$ cat src/rtl/vending_fsm.sv
// rtl/vending_fsm.sv - coin-accumulating vending-machine controller
//
// Purpose: accumulates coin credit in nickel units and dispenses a drink once
// the credit reaches PRICE. Any excess is returned as change in the same cycle.
// Ports:
//   clock   in   1  system clock, rising-edge active
//   reset   in   1  asynchronous active-low reset
//   coin    in   3  coin code sampled every rising edge (6/7 ignored)
//   vend    out  1  registered, dispense pulse (one cycle, state = TWENTYFIVE)
//   state   out  3  registered, current credit state encoding
//   change  out  3  registered, change returned this cycle in nickels
module vending_fsm #(
   parameter int PRICE = 5
) (
   input  logic       clock,
   input  logic       reset,
   input  logic [2:0] coin,
   output logic       vend,
   output logic [2:0] state,
   output logic [2:0] change
);

   typedef enum logic [2:0] {
      IDLE       = 3'd0,
      FIVE       = 3'd1,
      TEN        = 3'd2,
      FIFTEEN    = 3'd3,
      TWENTY     = 3'd4,
      TWENTYFIVE = 3'd5
   } state_t;

   state_t     state_q;
   logic [3:0] coin_val;
   logic [3:0] base;
   logic [3:0] total;
   logic       illegal;

   assign state = state_q;

   // Codes 6 and 7 decode to zero credit.
   always_comb begin
      coin_val = 4'd0;
      case (coin)
         3'd1, 3'd2, 3'd3, 3'd4, 3'd5: coin_val = {1'b0, coin};
         default:                      coin_val = 4'd0;
      endcase
   end

   // The vend state carries no credit forward, so it contributes like IDLE.
   always_comb begin
      base    = 4'd0;
      illegal = 1'b0;
      case (state_q)
         IDLE, TWENTYFIVE:           base = 4'd0;
         FIVE, TEN, FIFTEEN, TWENTY: base = {1'b0, state_q};
         default:                    illegal = 1'b1;
      endcase
      total = base + coin_val;
   end

   always_ff @(posedge clock or negedge reset) begin
      if (!reset) begin
         state_q <= IDLE;
         vend    <= 1'b0;
         change  <= 3'd0;
      end else if (illegal) begin
         // Corrupted encodings drop any credit and restart cleanly.
         state_q <= IDLE;
         vend    <= 1'b0;
         change  <= 3'd0;
      end else if (total >= 4'(PRICE)) begin
         state_q <= TWENTYFIVE;
         vend    <= 1'b1;
         change  <= 3'(total - 4'(PRICE));
      end else begin
         state_q <= state_t'(total[2:0]);
         vend    <= 1'b0;
         change  <= 3'd0;
      end
   end

endmodule

$ cat config.mk
export PLATFORM = ihp-sg13g2
export DESIGN_NAME = vending_fsm
export DESIGN_NICKNAME = d
export VERILOG_FILES = /design/src/rtl/vending_fsm.sv
export SDC_FILE = /design/constraint.sdc
export NUM_CORES = 1
export LEC_CHECK = 0
export BUFFER_PORTS_ARGS = -buffer_cell sg13g2_buf_4
export CORE_AREA = 18 18 81 84
export CTS_BUF_LIST = sg13g2_buf_8 sg13g2_buf_16
export DETAILED_ROUTE_END_ITERATION = 10
export DIE_AREA = 0 0 99 102
export PLACE_DENSITY = 0.42
export SYNTH_ARGS = -nofsm -noshare
export SYNTH_HDL_FRONTEND = slang
export SYNTH_SLANG_ARGS = --single-unit
$ cat constraint.sdc
create_clock -name clock -period 1.4 [get_ports clock]
set_input_delay 0 -clock clock [delete_from_list [all_inputs] [get_ports clock]]
set_output_delay 0 -clock clock [all_outputs]
set_load 0.05 [all_outputs]
Word-level counts from Yosys, hierarchy flattened --
Cells that the tools add are included.
Word-level totals: input port bits 5, output and inout bits 7, word-level logic and storage cells 28, register bits 7
Operators by class: magnitude comparators 1, $add $sub $neg 2, reduce and logical (&&, ||, !) cells 4, muxes and demuxes 8, equal/unequal tests 10
Operator list (number):
- $mux W3 | 6
- $eq A3 B2 Y1 const B | 4
- $eq A3 B3 Y1 const B | 4
- $eq A3 B1 Y1 const B | 2
- $reduce_or A6 Y1 | 1
- $reduce_or A5 Y1 | 1
- $add A3 B3 Y4 | 1
- $ge A4 B3 Y1 const B | 1
- $reduce_or A4 Y1 | 1
- $logic_not A3 Y1 | 1
- $sub A3 B3 Y3 const B | 1
- $mux W1 | 2

Logic depth before layout (Yosys ltp) --
word-level depth 7, mapped depth 5, gate-level depth less buffers 4

Worst setup path after synthesis --
No wires, ideal clock.
kind register to register, start point register state_q[0], in the netlist state[0], end point register state_q[1], in the netlist state[1], required time 1.280 ns, stages on the path, launching flop included 6, clock period less this slack 0.973 ns, arrival time 0.854 ns, slack 0.427 ns, library setup time 0.120 ns, path buffers 1, cell sequence dfrbpq_1 > buf_8 > a21o_1 > a21oi_1 > or4_1 > nand3_1
On the way: longest elaborated chain between the ends 7, elaborated cells between the ends (all ways) 13, those cells by class 1 x add/sub; 1 x order compare; 5 x eq/ne; 3 x mux; 3 x reduce/logical
RTL lines:
- start: declaration | line 32 | state_t state_q;
- start signal: assignment | line 76 | state_q <= state_t'(total[2:0]);
- $eq A3 B1 Y1, or another cell as far along | line 53 | case (state_q)
- $reduce_or A4 Y1 | line 53
- $mux W3 | line 53
- $add A3 B3 Y4 | line 58 | total = base + coin_val;
- $ge A4 B3 Y1 | line 71 | end else if (total >= 4'(PRICE)) begin
- $mux W3 | line 71
- $mux W3 (*) | line 66 | end else if (illegal) begin
Every way passes the cells marked *; elsewhere a longest branch is shown, timed or not.

Worst setup path after layout --
start point register state_q[2], in the netlist state[2], end point register vend
On the way: longest elaborated chain between the ends 7, elaborated cells between the ends (all ways) 13, those cells by class 1 x add/sub; 1 x order compare; 5 x eq/ne; 3 x mux; 3 x reduce/logical
RTL lines:
- $eq A3 B1 Y1, or another cell as far along | line 53
- $reduce_or A4 Y1 | line 53
- $mux W3 | line 53
- $add A3 B3 Y4 | line 58
- $ge A4 B3 Y1 | line 71
- $mux W1 | line 71
- $mux W1 (*) | line 66
- end signal: assignment | line 64 | vend <= 1'b0;
- end signal: assignment | line 69 | vend <= 1'b0;
- end signal: assignment | line 73 | vend <= 1'b1;
- end: declaration | line 18 | output logic vend,
Marks and branches as above.

==> impl_results.md <==
- Worst-path fanout max: 8
- Final WL: 1.92 mm
- Rel. slew slack: 93.3%
- Total Die Area: 10,100 um2
- Worst-path clk slew: 0.02 ns
- Worst setup margin: 0.426 ns
- Max-cap violations: 0
- Worst-Skew Late Latency: 0.12 ns
- 1st-pass router iterations: 2
- Gate Count Post-Synth: 64
- Pre-CTS WS: 0.445 ns
- Synth top area share: 35.3%
- Final setup viols: 0
- Most used DFF post-synth: dfrbpq_1
- Simple-Gate Fraction of Synth Area: 24.7%
- CP Class: reg2reg
- Die width: 99 um
- Final Critical Period: 0.974 ns
- Top cells by instance count after synthesis: o21ai_1, dfrbpq_1, nor2_1, a21o_1, nand3_1
- Tapcell Cnt: 0
- R2R Path End: vend
- HPWL Detailed: 1.53 mm
- Pin count of the biggest net entering global routing: 9
- Final net count: 86
- Seq cells post-synth: 7
- Row count: 17
- Fmax: 1.03 GHz
- Setup total negative slack: 0 ns
- Starting Density: 24.2%
- HP Class: in2async
- Final cycle utilization of the critical path: 69.6%
- Vias in the first global route: 516
- Ranking of synthesized cells by area: dfrbpq_1, o21ai_1, a21o_1
- Syn nets: 69
- Num CTS Buffers: 3
- Avg Cell Area, Syn: 15.2 um2
- First-pass GRT wire length: 3.15 mm
- Compound-Gate Fraction of Synth Area: 24.1%
- Total gr overflow: 0
- Core Area: 4010 um2
- Clock buffer depth: 2
- Worst Tran Pin Value: 0.169 ns
- Via count: 509
- WP data required: 1.39 ns
- Share of cells above drive strength 1: 26.3%
- CTS root buf: buf_8
- Max-fanout violation count: 0
- Area leader, netlist: dfrbpq_1
- Fin. Hold Viols: 0
- Filler cell count: 281
- Seq/Total Area, Yosys: 35.3%
- Hold Buf Count CTS: 0
- Post-route ant nets: 0
- FF+latch area: 343 um2
- XOR/XNOR Fraction of Synth Area: 1.50%
- Outcome: finished clean
- Most common cell in the synthesized netlist: o21ai_1
- Data arrival, critical path: 0.97 ns
- Pwr dens: 1010 nW/um2
- CTS tree: built
- Synthesis Warnings: 1
- Residual DRC: 0
- RePlAce Congestion: 0.472
- Crit path launch type: flip-flop
- Leak Pwr: 183 nW
- Post-CTS Repair Setup Buffers: 0
- IO buf count: 11
- P&R area growth vs syn: 18.3%
- Initial antenna violation count: 0
- Routed len/inst: 23.9 um
- R2R depth: 5
- Mapped cell area: 971 um2
- Area of the multi-input gates: 506 um2
- R2R Setup Slk: 0.43 ns
- Worst Clk Skew: 0.00149 ns
- RSZ-0062 raised after global routing: no
- Count of cell types in the netlist: 29
- Core Util, Final: 28.6%
- H-tree depth: 1
- Total power: 1.16 mW
- Global-route usage over all layers: 2.86%
- N_diodes: 0
- Total clock sinks: 7
- Largest family of logic cells by synthesized area: simple AND/OR/NAND/NOR gates
- DIE HEIGHT: 102 um
- Via density: 6.36
- 1st-iter DRT viols: 61
- Fin. max-slew vios: 0
- I/O Pins: 12
- Mux share of post-synthesis cell area: 1.87%
- Setup crit end kind: flip-flop
- Reg2reg start: state[2]
- Post-CTS resize count: 0
- Worst vdd ir: 4.11 mV
-- final cells by class --
cell class              count  share of cell area, %
clock buffers               3                   6.16
clock inverters             1                  0.474
inverters                   4                   2.05
multi-input cells          49                   44.1
flip-flops and latches      7                   29.9
repair buffers             16                   17.4
-- per-layer routing --
| metal | wire, um | GRT usage (%) |
|---|---|---|
| Metal2 | 962 | 7.01 |
| Metal3 | 943 | 4.65 |
| Metal4 | 9 | 0 |
| Metal5 | 0 | 0 |
-- critical path, cell delays in order, from the launching register on --
cell and delay, ns:
dfrbpq_1 0.26, buf_2 0.16, nor2b_1 0.17, or2_1 0.10, a221oi_1 0.06, o21ai_1 0.09
-- layout by cell type, fill, tap and decap left out --
master | Yosys | layout
nand3b_1 | 1 | 1
a21oi_2 | 1 | 1
nand4_1 | 1 | 1
a22oi_1 | 2 | 2
nor2_1 | 5 | 5
a221oi_1 | 2 | 2
buf_4 | 2 | 11
or4_1 | 1 | 1
buf_8 | 1 | 3
and2_1 | 1 | 1
a21o_1 | 4 | 4
xnor2_1 | 1 | 1
nand3_1 | 4 | 4
buf_1 | 0 | 3
buf_2 | 0 | 2
a21oi_1 | 2 | 2
nand2b_1 | 1 | 1
dfrbpq_1 | 7 | 7
mux2_1 | 1 | 1
nand2_1 | 2 | 2
inv_1 | 3 | 4
nor3_2 | 1 | 1
nor3_1 | 1 | 1
or2_1 | 1 | 1
nor2b_1 | 3 | 3
inv_2 | 1 | 1
o21ai_1 | 11 | 11
or2_2 | 1 | 1
nor4_1 | 1 | 1
nor2b_2 | 1 | 1
-- power breakdown --
group | internal, mW | switching [mW]
registers | 0.370 | 0.0559
clock network | 0.159 | 0.0630
logic | 0.206 | 0.309
total | 0.735 | 0.428
-- per-stage QoR --
stage,cells,instance area [um2],hold slack (ns)
floorplan,64,971,0.0815
detailed placement,76,1070,0.222
CTS,80,1150,0.0936
finish,80,1150,0.0961
global placement,76,1070,0.224
global route,80,1150,0.0937
-- flip-flops by register name, summed over array words and instances (netlist names) --
register,count
change,3
vend,1
state,3
-- worst max path at each step --
stage                        start        to  slack, ns  depth (start not counted)
after floorplan           state[0]  state[1]       0.43                          5
after global placement    state[2]      vend       0.43                          5
after detailed placement  state[2]      vend       0.45                          5
after CTS                 state[2]      vend       0.43                          5
after global routing      state[2]      vend       0.36                          5
final                     state[2]      vend       0.43                          5
-- logic make-up (layout without fill, tap and decap cells) --
| logic type | count (synthesis) | count (layout) |
|---|---|---|
| multiplexers | 1 | 1 |
| buffers and inverters | 8 | 24 |
| AO/OA/AOI/OAI | 22 | 22 |
| XOR/XNOR | 1 | 1 |
| AND/OR/NAND/NOR | 25 | 25 |
| flip-flops | 7 | 7 |
Power figures use the tool's default switching activity.
